## src/rtl/jtag_tap_controller.sv

```systemverilog
// JTAG TAP controller: IEEE 1149.1 TAP state machine, instruction register,
// BYPASS and IDCODE data registers, and boundary-scan control strobes.
module jtag_tap_controller #(
    parameter int unsigned IR_WIDTH = 4,
    parameter logic [31:0] IDCODE   = 32'h1000_0001
) (
    input  logic TCK,
    input  logic TRST_n,
    input  logic TMS,
    input  logic TDI,
    input  logic bsr_tdo,
    output logic ShiftDR,
    output logic ClockDR,
    output logic UpdateDR,
    output logic Mode,
    output logic TDO,
    output logic TDO_en
);

    typedef enum logic [3:0] {
        StTlr, StRti, StSelDr, StCapDr, StShDr, StEx1Dr, StPaDr, StEx2Dr, StUpdDr,
        StSelIr, StCapIr, StShIr, StEx1Ir, StPaIr, StEx2Ir, StUpdIr
    } tap_state_e;

    localparam logic [IR_WIDTH-1:0] IrCapture   = IR_WIDTH'(4'b0101);
    localparam logic [IR_WIDTH-1:0] InstrExtest = IR_WIDTH'(4'b0000);
    localparam logic [IR_WIDTH-1:0] InstrSample = IR_WIDTH'(4'b0010);
    localparam logic [IR_WIDTH-1:0] InstrIdcode = IR_WIDTH'(4'b0001);

    tap_state_e          state_q;
    logic [IR_WIDTH-1:0] ir_shift_q;
    logic [IR_WIDTH-1:0] ir_q;
    logic                bypass_q;
    logic [31:0]         id_q;
    logic                clkdr_en_q;
    logic                sel_bsr;
    logic                sel_id;
    logic                dr_clk_window;
    logic                tdo_d;
    logic                tdo_en_d;

    // TAP state machine, advanced by TMS on the rising edge of TCK
    always_ff @(posedge TCK or negedge TRST_n) begin
        if (!TRST_n) begin
            state_q <= StTlr;
        end else begin
            case (state_q)
                StTlr:   state_q <= TMS ? StTlr   : StRti;
                StRti:   state_q <= TMS ? StSelDr : StRti;
                StSelDr: state_q <= TMS ? StSelIr : StCapDr;
                StCapDr: state_q <= TMS ? StEx1Dr : StShDr;
                StShDr:  state_q <= TMS ? StEx1Dr : StShDr;
                StEx1Dr: state_q <= TMS ? StUpdDr : StPaDr;
                StPaDr:  state_q <= TMS ? StEx2Dr : StPaDr;
                StEx2Dr: state_q <= TMS ? StUpdDr : StShDr;
                StUpdDr: state_q <= TMS ? StSelDr : StRti;
                StSelIr: state_q <= TMS ? StTlr   : StCapIr;
                StCapIr: state_q <= TMS ? StEx1Ir : StShIr;
                StShIr:  state_q <= TMS ? StEx1Ir : StShIr;
                StEx1Ir: state_q <= TMS ? StUpdIr : StPaIr;
                StPaIr:  state_q <= TMS ? StEx2Ir : StPaIr;
                StEx2Ir: state_q <= TMS ? StUpdIr : StShIr;
                StUpdIr: state_q <= TMS ? StSelDr : StRti;
                default: state_q <= StTlr;
            endcase
        end
    end

    // Instruction shift register: capture 0101, then shift LSB-first from TDI
    always_ff @(posedge TCK or negedge TRST_n) begin
        if (!TRST_n) begin
            ir_shift_q <= IrCapture;
        end else if (state_q == StTlr || state_q == StCapIr) begin
            ir_shift_q <= IrCapture;
        end else if (state_q == StShIr) begin
            ir_shift_q <= {TDI, ir_shift_q[IR_WIDTH-1:1]};
        end
    end

    // Active instruction, updated while TCK is low so decode never changes mid-DR-scan
    always_ff @(negedge TCK or negedge TRST_n) begin
        if (!TRST_n) begin
            ir_q <= InstrIdcode;
        end else if (state_q == StTlr) begin
            ir_q <= InstrIdcode;
        end else if (state_q == StUpdIr) begin
            ir_q <= ir_shift_q;
        end
    end

    // Instruction decode; unrecognised codes fall through to BYPASS
    always_comb begin
        sel_bsr       = (ir_q == InstrExtest) || (ir_q == InstrSample);
        sel_id        = (ir_q == InstrIdcode);
        dr_clk_window = sel_bsr && ((state_q == StCapDr) || (state_q == StShDr));
    end

    // BYPASS and IDCODE registers: capture, then shift the selected one toward TDO
    always_ff @(posedge TCK or negedge TRST_n) begin
        if (!TRST_n) begin
            bypass_q <= 1'b0;
            id_q     <= IDCODE;
        end else if (state_q == StCapDr) begin
            bypass_q <= 1'b0;
            id_q     <= IDCODE;
        end else if (state_q == StShDr) begin
            if (sel_id) begin
                id_q <= {TDI, id_q[31:1]};
            end else if (!sel_bsr) begin
                bypass_q <= TDI;
            end
        end
    end

    // Serial output selection for the current state
    always_comb begin
        tdo_d    = 1'b0;
        tdo_en_d = 1'b0;
        if (state_q == StShIr) begin
            tdo_en_d = 1'b1;
            tdo_d    = ir_shift_q[0];
        end else if (state_q == StShDr) begin
            tdo_en_d = 1'b1;
            if (sel_bsr) begin
                tdo_d = bsr_tdo;
            end else if (sel_id) begin
                tdo_d = id_q[0];
            end else begin
                tdo_d = bypass_q;
            end
        end
    end

    // TDO and its enable change on the falling edge, half a cycle before the next sample
    always_ff @(negedge TCK or negedge TRST_n) begin
        if (!TRST_n) begin
            TDO    <= 1'b0;
            TDO_en <= 1'b0;
        end else begin
            TDO    <= tdo_d;
            TDO_en <= tdo_en_d;
        end
    end

    // ClockDR gate enable, changed only while TCK is low
    always_ff @(negedge TCK or negedge TRST_n) begin
        if (!TRST_n) begin
            clkdr_en_q <= 1'b0;
        end else begin
            clkdr_en_q <= dr_clk_window;
        end
    end

    // The window term keeps ClockDR high when the enable drops on the same falling edge
    assign ClockDR  = TCK | ~(clkdr_en_q & dr_clk_window);
    assign UpdateDR = ~TCK & (state_q == StUpdDr) & sel_bsr;
    assign ShiftDR  = (state_q == StShDr) && sel_bsr;
    assign Mode     = (ir_q == InstrExtest);

endmodule

```

## config.mk

```make
export PLATFORM = ihp-sg13g2
export DESIGN_NAME = jtag_tap_controller
export DESIGN_NICKNAME = d
export VERILOG_FILES = /design/src/rtl/jtag_tap_controller.sv
export SDC_FILE = /design/constraint.sdc
export NUM_CORES = 1
export LEC_CHECK = 0
export ABC_AREA = 1
export ABC_CLOCK_PERIOD_IN_PS = 3500
export BUFFER_PORTS_ARGS = -buffer_cell sg13g2_buf_4
export CORE_MARGIN = 35
export CORE_UTILIZATION = 52
export CTS_CLUSTER_SIZE = 7
export DETAILED_ROUTE_END_ITERATION = 6
export PLACE_DENSITY = 0.84
export SYNTH_ARGS = -nofsm -noshare
export SYNTH_HDL_FRONTEND = slang
export SYNTH_SLANG_ARGS = --single-unit
```

## constraint.sdc

```tcl
create_clock -name TCK -period 3.5 [get_ports TCK]
set_clock_uncertainty 0.2 [all_clocks]
set_input_delay 0.175 -clock TCK [delete_from_list [all_inputs] [get_ports TCK]]
set_output_delay 0.175 -clock TCK [all_outputs]
set_load 0.02 [all_outputs]
```

## ihp-sg13g2_excerpts/config.mk

```make
# Excerpt of ihp-sg13g2/config.mk
# The design's config.mk overrides what is set with ?=.
export DONT_USE_CELLS += \
sg13g2_lgcp_1 \
sg13g2_sighold \
sg13g2_slgcp_1 \
sg13g2_dfrbp_2
export IO_PLACER_V ?= Metal2
export IO_PLACER_H ?= Metal3
export MIN_ROUTING_LAYER    ?= Metal2
export MAX_ROUTING_LAYER    ?= Metal5
```

## ihp-sg13g2_excerpts/tech.lef

```lef
# Excerpt of ihp-sg13g2/lef/sg13g2_tech.lef
LAYER Metal2
  TYPE ROUTING ;
  DIRECTION VERTICAL ;
  PITCH 0.48 ;
  WIDTH 0.20 ;
END Metal2
LAYER Metal3
  TYPE ROUTING ;
  DIRECTION HORIZONTAL ;
  PITCH 0.42 ;
  WIDTH 0.20 ;
END Metal3
LAYER Metal4
  TYPE ROUTING ;
  DIRECTION VERTICAL ;
  PITCH 0.48 ;
  WIDTH 0.20 ;
END Metal4
LAYER Metal5
  TYPE ROUTING ;
  DIRECTION HORIZONTAL ;
  PITCH 0.42 ;
  WIDTH 0.20 ;
END Metal5
# Excerpt of ihp-sg13g2/lef/sg13g2_stdcell.lef
SITE CoreSite
  CLASS CORE ;
  SIZE 0.48 BY 3.78 ;
END CoreSite
```

## ihp-sg13g2_excerpts/setRC.tcl

```tcl
# Excerpt of ihp-sg13g2/setRC.tcl
# kohm/um and pF/um, for estimates until the routed wires are extracted.
set_layer_rc -layer Metal2 -resistance 2.53519E-03 -capacitance 1.69121E-04
set_layer_rc -layer Metal3 -resistance 1.54329E-03 -capacitance 1.82832E-04
set_layer_rc -layer Metal4 -resistance 6.31424E-04 -capacitance 1.66454E-04
set_layer_rc -layer Metal5 -resistance 6.84051E-04 -capacitance 8.57431E-05
set_wire_rc -signal -resistance 2.07259E-03 -capacitance 1.73072E-04
set_wire_rc -clock -resistance 2.48603E-03 -capacitance 1.44812E-04
```

## ihp-sg13g2_excerpts/cells.lib

```liberty
/* Excerpt of the cell library that the flow read, with its values unchanged. It holds, for a
   selection of cell families, the type with the most total area after synthesis of run 1. The
   tables are samples, cut to their first index points. Other cells, attributes and tables are
   omitted. */
/* ihp-sg13g2/lib/sg13g2_stdcell_typ_1p20V_25C.lib */
library (sg13g2_stdcell_typ_1p20V_25C) {
  delay_model : table_lookup;
  capacitive_load_unit (1,pf);
  leakage_power_unit : "1pW";
  time_unit : "1ns";
  voltage_unit : "1V";
  nom_temperature : 25;
  nom_voltage : 1.2;
  operating_conditions (sg13g2_stdcell_typ_1p20V_25C) {
    process : 1;
    temperature : 25;
    voltage : 1.2;
  }
  power_lut_template (passive_POWER_7x1ds1) {
    variable_1 : input_transition_time;
  }
  cell (sg13g2_dfrbpq_1) {
    area : 48.9888;
    cell_leakage_power : 510.516;
    pin (Q) {
      direction : "output";
      function : "IQ";
    }
    pin (CLK) {
      direction : "input";
      capacitance : 0.00276968;
      internal_power () {
        rise_power (passive_POWER_7x1ds1) {
          index_1 ("0.0186, 0.0966, 0.174");
          values ( \
            "0.0110468, 0.0106605, 0.0106869" \
          );
        }
      }
    }
    pin (D) {
      direction : "input";
      capacitance : 0.00141962;
    }
    pin (RESET_B) {
      direction : "input";
      capacitance : 0.00508666;
    }
    ff (IQ,IQN) {
      clear : "RESET_B'";
      clocked_on : "CLK";
      next_state : "D";
    }
  }
  cell (sg13g2_inv_1) {
    area : 5.4432;
    cell_leakage_power : 63.0032;
    pin (Y) {
      direction : "output";
      function : "!(A)";
    }
    pin (A) {
      direction : "input";
      capacitance : 0.00286745;
    }
  }
  cell (sg13g2_nand2_1) {
    area : 7.2576;
    cell_leakage_power : 81.2456;
    pin (Y) {
      direction : "output";
      function : "!(A*B)";
    }
    pin (A) {
      direction : "input";
      capacitance : 0.00288593;
    }
    pin (B) {
      direction : "input";
      capacitance : 0.00297812;
    }
  }
  cell (sg13g2_o21ai_1) {
    area : 9.072;
    cell_leakage_power : 126.64;
    pin (Y) {
      direction : "output";
      function : "!((A1+A2)*B1)";
    }
    pin (A1) {
      direction : "input";
      capacitance : 0.00337155;
    }
    pin (A2) {
      direction : "input";
      capacitance : 0.0033406;
    }
    pin (B1) {
      direction : "input";
      capacitance : 0.00320963;
    }
  }
}
```

==> Cells and area after synthesis of run 1, for the excerpt's cell types <==
{ "synth_cells_by_type": {"columns": ["cell_type", "n", "area_um2"], "rows": [
  ["dfrbpq_1", 48, 2351.5],
  ["nand2_1", 68, 493.5],
  ["o21ai_1", 44, 399.2],
  ["inv_1", 36, 196.0],
  ["types not in the excerpt (17)", 47, 429.9],
  ["total", 243, 3870.0]
]} }

==> results_dict.tcl, run 1 <==
set metrics [dict create \
    leakage_nw 195 \
    gp_congestion 0.467 \
    internal_power_mw 1.23 \
    coreArea_sq_um 7150 \
    design.die.area_sq_um 24400 \
    drc 0 \
    p_sw_share_pct 26.8 \
    pin_count 11 \
    ys_types 21 \
    synthCells 243 \
    grt_usage_pct 3.69 \
    cts_tree "done" \
    syn-num-nets 248 \
    reg2reg_from "ir_q[2]" \
    dpl.hpwl_microns 4410 \
    worst_slew_pin_slew_ns 0.247 \
    status "finished clean" \
    synth_area_leaders "dfrbpq_1 61%, nand2_1 13%, o21ai_1 10%" \
    antenna_found_initial 0 \
    syn_to_final_growth_pct 14.7 \
    dr.pass1.iters 4 \
    via_per_inst 5.71 \
    grt_max_degree 9 \
    pwr-share-comb_pct 23.2 \
    hold_path_class "flop to flop" \
    timing.final.ws_setup_ns 0.141 \
    metal2_length_microns 3120 \
    portBuffers 10 \
    hold_viol 0 \
    drv_cap 0 \
    drt_wl_total_microns 5990 \
    cp_max_fo 4 \
    ff2ff_path_depth 7 \
    cellPowerDensity_nw_per_um2 378 \
    total_power_mw 1.68 \
    diodes 0 \
    path_clk_slew_ns 0.04 \
    drt_iter0_drc 191 \
    dp_worst_setup_slack_ns 0.354 \
    vias 1674 \
    clk_latency_ns 0.31 \
    vdd.ir_drop.worst_uv 5130 \
    ys_seq_area_share_pct 60.8 \
    crit_path_start "ir_q[0]" \
    synth_top_area_share_pct 60.8 \
    nets 296 \
    syn-cell-area_sq_um 3870 \
    grt_overflow 0 \
    drtAntennaViolNets 0 \
    criticalPathCategory "flop to output port" \
    grt_pass1_vias 1699 \
    tns_ns 0 \
    rsz0062_at_grt "no" \
    worst-r2r-setup-slack_ns 0.35 \
    die_x_microns 156 \
    timing.rr.end "id_q[26]" \
    grt_pass1_wl_microns 9930 \
    wl_metal3_microns 2730 \
    yosysWarnings 1 \
    final_common_cell "nand2_1" \
    floorplan.rows 22 \
    cp-start-kind "flop" \
    p_switching_mw 0.450 \
    synth_largest_area_cell "dfrbpq_1" \
    hold_buffers 3 \
    syn_avg_cell_area_sq_um 15.9 \
    slew_viol_final 0 \
    final_cell_mix "68 x nand2_1, 48 x dfrbpq_1, 44 x o21ai_1, 42 x inv_1, 28 x buf_4" \
    pwr-share-seq_pct 58.0 \
    end_kind "output port" \
    drv_fanout 0 \
    clock_power_share_pct 18.8 \
    start_util_pct 54.2 \
    n_tap_cell 0 \
    worstPathRequired_ns 3.12 \
    route.metal4.wl_microns 145 \
    post-route-util_pct 62.1 \
    synth_seq_cells 48 \
    die_height_microns 156 \
    setup_violations 0 \
    postCtsSetupRepairBufs 0 \
    holdWs_ns 0.0916 \
    drt-wirelength-per-cell_microns 20.4 \
    cp.arrival_ns 2.98 \
    endpoint "UpdateDR" \
    cts-resized-gates 0 \
    drive_gt1_share_pct 11.9 \
    relSlewSlack_pct 90.2 \
]
[cell type report]
type | count | area [sq um]
fillers | 352 | 2710
flip-flops and latches | 48 | 2350
inverters | 37 | 209
clock inverters | 7 | 38.1
multi-input cells | 152 | 1260
repair buffers | 25 | 267
clock buffers | 24 | 319
[how the worst min path moves through the flow]
| stage | slack [ns] | startpoint | cells after the start | end |
|---|---|---|---|---|
| finish | 0.09 | id_q[28] | 1 | id_q[27] |
| global route | 0.10 | id_q[25] | 2 | id_q[24] |
| CTS | 0.09 | id_q[1] | 1 | id_q[0] |
| detailed placement | 0.06 | id_q[28] | 1 | id_q[27] |
| global placement | 0.07 | id_q[25] | 2 | id_q[24] |
| floorplan | 0.06 | id_q[1] | 1 | id_q[0] |
[registers in the layout (all words and copies together), names as in the netlist]
register    count
clkdr_en_q      1
ir_shift_q      4
TDO_en          1
bypass_q        1
id_q           32
state_q         4
ir_q            4
TDO             1
[stage by stage]
stage          std cells  area, sq um
2_1_floorplan        243         3870
3_3_place_gp         262         4070
3_5_place_dp         262         4070
4_1_cts              293         4440
6_report             293         4440
5_1_grt              293         4440
[per-layer routing]
layer,vias up,global-route usage (%),part of all wire [%]
Metal1,906,-,-
Metal2,730,9.19,52
Metal3,38,5.92,46
Metal4,0,0,2.4
Metal5,-,0,0
[power groups by stage]
stage | registers [mW] | clock network, mW | logic, mW
final | 0.974 | 0.315 | 0.390
after global routing | 0.981 | 0.350 | 0.441
after CTS | 0.973 | 0.324 | 0.388
after detailed placement | 0.984 | 0.0103 | 0.381
after global placement | 0.981 | 0.0103 | 0.369
after floorplan | 0.978 | 0.0102 | 0.276
[logic make-up (layout without fill, tap and decap cells)]
kind of cell / after synthesis / in the layout / synth area share (%)
AOI/OAI and AO/OA: 52 / 52 / 12.3
DFF: 48 / 48 / 60.8
and+or+nand+nor: 100 / 100 / 20.2
buffers and inverters: 43 / 93 / 6.80
[Yosys cell counts]
| cell type | number |
|---|---|
| buf_4 | 1 |
| a21oi_1 | 6 |
| nand3_1 | 3 |
| a22oi_1 | 2 |
| o21ai_1 | 44 |
| buf_2 | 3 |
| nand4_1 | 1 |
| and3_1 | 1 |
| nor2_2 | 3 |
| inv_2 | 1 |
| nor2_1 | 15 |
| nand2_2 | 2 |
| buf_1 | 1 |
| nor2b_1 | 1 |
| inv_4 | 1 |
| nand3b_1 | 2 |
| nor3_1 | 3 |
| dfrbpq_1 | 48 |
| nand2_1 | 68 |
| inv_1 | 36 |
| nor4_1 | 1 |
[critical path, cell delays in order (launching register included)]
cell and delay [ns]:
dfrbpq_1 0.17, inv_1 0.05, nor3_1 0.12, inv_1 0.12
nor2_1 0.08, buf_4 0.11, buf_4 0.09, and3_1 0.11
buf_4 0.10
(Power assumes the default switching activity.)
==> inputs of run 2 (changes only) <==
--- a/config.mk
+++ b/config.mk
@@ -7,7 +7,7 @@
 export LEC_CHECK = 0
 export ABC_AREA = 1
 export ABC_CLOCK_PERIOD_IN_PS = 3500
-export BUFFER_PORTS_ARGS = -buffer_cell sg13g2_buf_4
+export BUFFER_PORTS_ARGS = -buffer_cell sg13g2_buf_2
 export CORE_MARGIN = 35
 export CORE_UTILIZATION = 52
 export CTS_CLUSTER_SIZE = 7
==> results_dict.tcl, run 2 (synthesis gave the netlist of run 1 again) <==
set metrics [dict create \
    diodes 0 \
    clk_latency_ns 0.30 \
    cellPowerDensity_nw_per_um2 383 \
    cp-start-kind "flop" \
    dpl.hpwl_microns 4540 \
    grt_max_degree 9 \
    cp_max_fo 4 \
    hold_path_class "flop to flop" \
    cp_num_buf_inv 5 \
    drc 0 \
    drt_wl_total_microns 6210 \
    via_per_inst 5.93 \
    drive_gt1_share_pct 12.2 \
    floorplan.rows 22 \
    pin_count 11 \
    final_cell_mix "68 x nand2_1, 48 x dfrbpq_1, 44 x o21ai_1, 42 x inv_1" \
    nFillCells 377 \
    path_clk_slew_ns 0.05 \
    cp.arrival_ns 3.00 \
    criticalPathCategory "flop to output port" \
    grt_pass1_wl_microns 10000 \
    tns_ns 0 \
    gp_congestion 0.467 \
    coreArea_sq_um 7150 \
    drv_fanout 0 \
    antenna_found_initial 0 \
    dp_cells 263 \
    drt_iter0_drc 150 \
    fin_cells 294 \
    cts_tree "done" \
    worst_slew_pin_slew_ns 0.273 \
    final-seq-area_sq_um 2350 \
    worstPathRequired_ns 3.12 \
    die_height_microns 156 \
    drv_cap 0 \
    syn_to_final_growth_pct 13.5 \
    grt_usage_pct 3.63 \
    nets 297 \
    hold_viol 0 \
    start_util_pct 54.2 \
    top_register "id_q" \
    relSlewSlack_pct 89.1 \
    rsz0062_at_grt "no" \
    design.die.area_sq_um 24400 \
    n_tap_cell 0 \
    drtAntennaViolNets 0 \
    die_x_microns 156 \
    drt-wirelength-per-cell_microns 21.1 \
    vias 1743 \
    slew_viol_final 0 \
    cts-resized-gates 0 \
    largest_register_ffs 32 \
    final_common_cell "nand2_1" \
    dr.pass1.iters 4 \
    critical_path.top_delay_family "buffers and inverters" \
    leakage_nw 191 \
    status "finished clean" \
    path_cells "inv_1 -> nor3_1 -> inv_1 -> nor2_1 -> buf_4 -> buf_4 -> and3_1 -> buf_2" \
    multi_input_area_sq_um 1260 \
    grt_overflow 0 \
    slowest_delay_ns 0.17 \
    cp_slowest_cell "dfrbpq_1" \
    end_kind "output port" \
    grt_pass1_vias 1739 \
    vdd.ir_drop.worst_uv 2330 \
    portBuffers 10 \
    setup_violations 0 \
]
[run 2: cell types whose count changed in the layout (fill, tap and decap cells not counted), sizes merged]
cell,delta
buf,+1
[run 2: routing by layer]
| layer | global-route usage [%] | share of wire, % | wire length (microns) | vias up |
|---|---|---|---|---|
| Metal1 | - | - | - | 906 |
| Metal2 | 9.50 | 53 | 3300 | 800 |
| Metal3 | 5.46 | 44 | 2720 | 37 |
| Metal4 | 0 | 3.2 | 197 | 0 |
| Metal5 | 0 | 0 | 0 | - |
[run 2: worst register-to-register path, stage delays in order (launching register included)]
cell and delay (ns):
dfrbpq_1 0.18, inv_1 0.05, nand4_1 0.24, nor2_2 0.13, buf_1 0.16, buf_1 0.18, buf_1 0.19, nand2_1 0.08
o21ai_1 0.05
[run 2: area by class of cell]
type                       instances  area share [%]
clock buffer                      24            7.02
clock inverter                     7           0.867
sequential                        48            53.5
multi-input combinational        152            28.6
inverter                          37            4.75
timing repair buffer              26            5.28
[run 2: path summary, 6_finish.rpt]
path | endpoint | cells past startpoint | slack (ns) | from
worst max-delay path | UpdateDR | 8 | 0.13 | ir_q[0]
worst min-delay path | id_q[0] | 1 | 0.08 | id_q[1]
worst max register to register | id_q[21] | 8 | 0.18 | ir_q[2]
worst min register to register | id_q[0] | 1 | 0.08 | id_q[1]
max in group asynchronous | TDO | 3 | 0.84 | TRST_n
min in group asynchronous | id_q[0] | 2 | 0.27 | TRST_n
[run 2: timing repair]
item | 4_1_cts | 5_1_grt
hold buffers | 3 | 0
hold endpoints to repair | 9 | 0
setup buffers | 0 | 0
[run 2: per-stage QoR]
step                power [mW]  cell area, sq um  utilization, %  hold slack [ns]  setup slack (ns)
finish                    1.68              4390            61.5           0.0837             0.129
floorplan                 1.26              3870               -           0.0582             0.572
CTS                       1.69              4390            61.5           0.0859             0.111
global route              1.76              4390            61.5           0.0950            0.0476
detailed placement        1.38              4020            56.3           0.0729             0.231
global placement          1.36              4020            56.3           0.0671             0.296
[run 2: report_power, final]
group | internal (mW) | switching, mW
registers | 0.928 | 0.0450
logic | 0.120 | 0.271
clock network | 0.177 | 0.140
total | 1.22 | 0.456
==> inputs of run 3 (changes only) <==
--- a/config.mk
+++ b/config.mk
@@ -13,6 +13,7 @@
 export CTS_CLUSTER_SIZE = 7
 export DETAILED_ROUTE_END_ITERATION = 6
 export PLACE_DENSITY = 0.84
+export RECOVER_POWER = 50
 export SYNTH_ARGS = -nofsm -noshare
 export SYNTH_HDL_FRONTEND = slang
 export SYNTH_SLANG_ARGS = --single-unit
==> results_dict.tcl, run 3 (synthesis gave the netlist of run 1 again) <==
set metrics [dict create \
    worst_slew_pin_slew_ns 0.272 \
    status "finished clean" \
    dr.pass1.iters 4 \
    gp_congestion 0.467 \
    syn_to_final_growth_pct 13.4 \
    route.metal4.wl_microns 226 \
    criticalPathCategory "flop to output port" \
    cts_tree "done" \
    drv_fanout 0 \
    cp_max_fo 4 \
    clk_latency_ns 0.30 \
    portBuffers 10 \
    grt_overflow 0 \
    vdd.ir_drop.worst_uv 2330 \
    drtAntennaViolNets 0 \
    largest_register_ffs 32 \
    end_kind "output port" \
    drt_iter0_drc 150 \
    drc 0 \
    die_height_microns 156 \
    slew_viol_final 0 \
    tns_ns 0 \
    path_clk_slew_ns 0.05 \
    nFillCells 379 \
    relSlewSlack_pct 89.2 \
    top_register "id_q" \
    design.die.area_sq_um 24400 \
    drv_cap 0 \
    hold_path_class "flop to flop" \
    internal_power_mw 1.22 \
    cp_num_buf_inv 5 \
    slowest_delay_ns 0.17 \
    n_tap_cell 0 \
    clock_power_share_pct 18.8 \
    fin_cells 294 \
    path_cells "inv_1 -> nor3_1 -> inv_1 -> nor2_1 -> buf_4 -> buf_4 -> and3_1 -> buf_2" \
    drive_gt1_share_pct 11.6 \
    p_switching_mw 0.452 \
    cp_slowest_cell "dfrbpq_1" \
    floorplan.rows 22 \
    cp.arrival_ns 2.99 \
    wl_metal3_microns 2720 \
    leakage_nw 191 \
    grt_max_degree 9 \
    grt_pass1_wl_microns 10000 \
    postCtsSetupRepairBufs 0 \
    setup_violations 0 \
    grt_usage_pct 3.63 \
    diodes 0 \
    dpl.hpwl_microns 4540 \
    cellPowerDensity_nw_per_um2 382 \
    metal2_length_microns 3200 \
    hold_viol 0 \
    pwr-share-comb_pct 23.2 \
    p_sw_share_pct 27.0 \
    start_util_pct 54.2 \
    pin_count 11 \
    drt-wirelength-per-cell_microns 21.0 \
    cts-resized-gates 0 \
    cp-start-kind "flop" \
    worstPathRequired_ns 3.12 \
    worst-r2r-setup-slack_ns 0.18 \
    drt_wl_total_microns 6170 \
    nets 297 \
    dp_cells 263 \
    final_cell_mix "68 x nand2_1, 48 x dfrbpq_1, 44 x o21ai_1, 42 x inv_1, 19 x buf_1" \
    coreArea_sq_um 7150 \
    top_layer_used "Metal5" \
    rsz0062_at_grt "no" \
    grt_pass1_vias 1739 \
    vias 1741 \
    pwr-share-seq_pct 58.0 \
    final_common_cell "nand2_1" \
    antenna_found_initial 0 \
    die_x_microns 156 \
    critical_path.top_delay_family "buffers and inverters" \
    via_per_inst 5.92 \
]
## run 3: routing by layer
metal / track usage [%] / up-vias
Metal1: - / 906
Metal2: 9.50 / 789
Metal3: 5.46 / 42
Metal4: 0 / 4
Metal5: 0 / -
## run 3: worst register-to-register path, stage by stage, from the launching register on
cell and delay (ns):
dfrbpq_1 0.18, inv_1 0.05, nand4_1 0.24, nor2_2 0.12, buf_1 0.16, buf_1 0.19, buf_1 0.19, nand2_1 0.08
o21ai_1 0.05
## run 3: repair_timing
| action | 4_1_cts | 5_1_grt |
|---|---|---|
| hold buffers | 3 | 0 |
| endpoints found under the hold margin | 9 | 0 |
| endpoints found under the setup margin | 0 | 0 |
## run 3: cell type report
class	count	area, sq um	area share, %
clock buffer	24	308	7.03
clock inverter	7	38.1	0.868
sequential	48	2350	53.6
inverter	37	209	4.75
timing repair buffer	26	230	5.25
multi-input combinational	152	1250	28.5
## run 3: per-stage QoR
| stage | util [%] | hold WS [ns] | setup slack, ns | total power [mW] | cell area (sq um) |
|---|---|---|---|---|---|
| 2_1_floorplan | - | 0.0582 | 0.572 | 1.26 | 3870 |
| 3_3_place_gp | 56.3 | 0.0671 | 0.296 | 1.36 | 4020 |
| 3_5_place_dp | 56.3 | 0.0729 | 0.231 | 1.38 | 4020 |
| 4_1_cts | 61.5 | 0.0859 | 0.111 | 1.69 | 4390 |
| 5_1_grt | 61.4 | 0.0950 | 0.0464 | 1.76 | 4390 |
| 6_report | 61.4 | 0.0823 | 0.131 | 1.68 | 4390 |
## run 3: path summary, 6_finish.rpt
| check | to | depth (start not counted) | startpoint |
|---|---|---|---|
| max in group asynchronous | TDO | 3 | TRST_n |
| setup reg to reg | id_q[21] | 8 | ir_q[2] |
| hold / removal | id_q[0] | 1 | id_q[1] |
| setup / recovery | UpdateDR | 8 | ir_q[0] |
| hold reg to reg | id_q[0] | 1 | id_q[1] |
| min in group asynchronous | id_q[0] | 2 | TRST_n |
## run 3: power groups by stage
stage	Clock (mW)	Sequential, mW	Combinational (mW)
after floorplan	0.0102	0.978	0.276
after global placement	0.0103	0.978	0.368
after detailed placement	0.0103	0.984	0.382
after CTS	0.323	0.973	0.389
after global routing	0.345	0.979	0.436
final	0.315	0.972	0.390
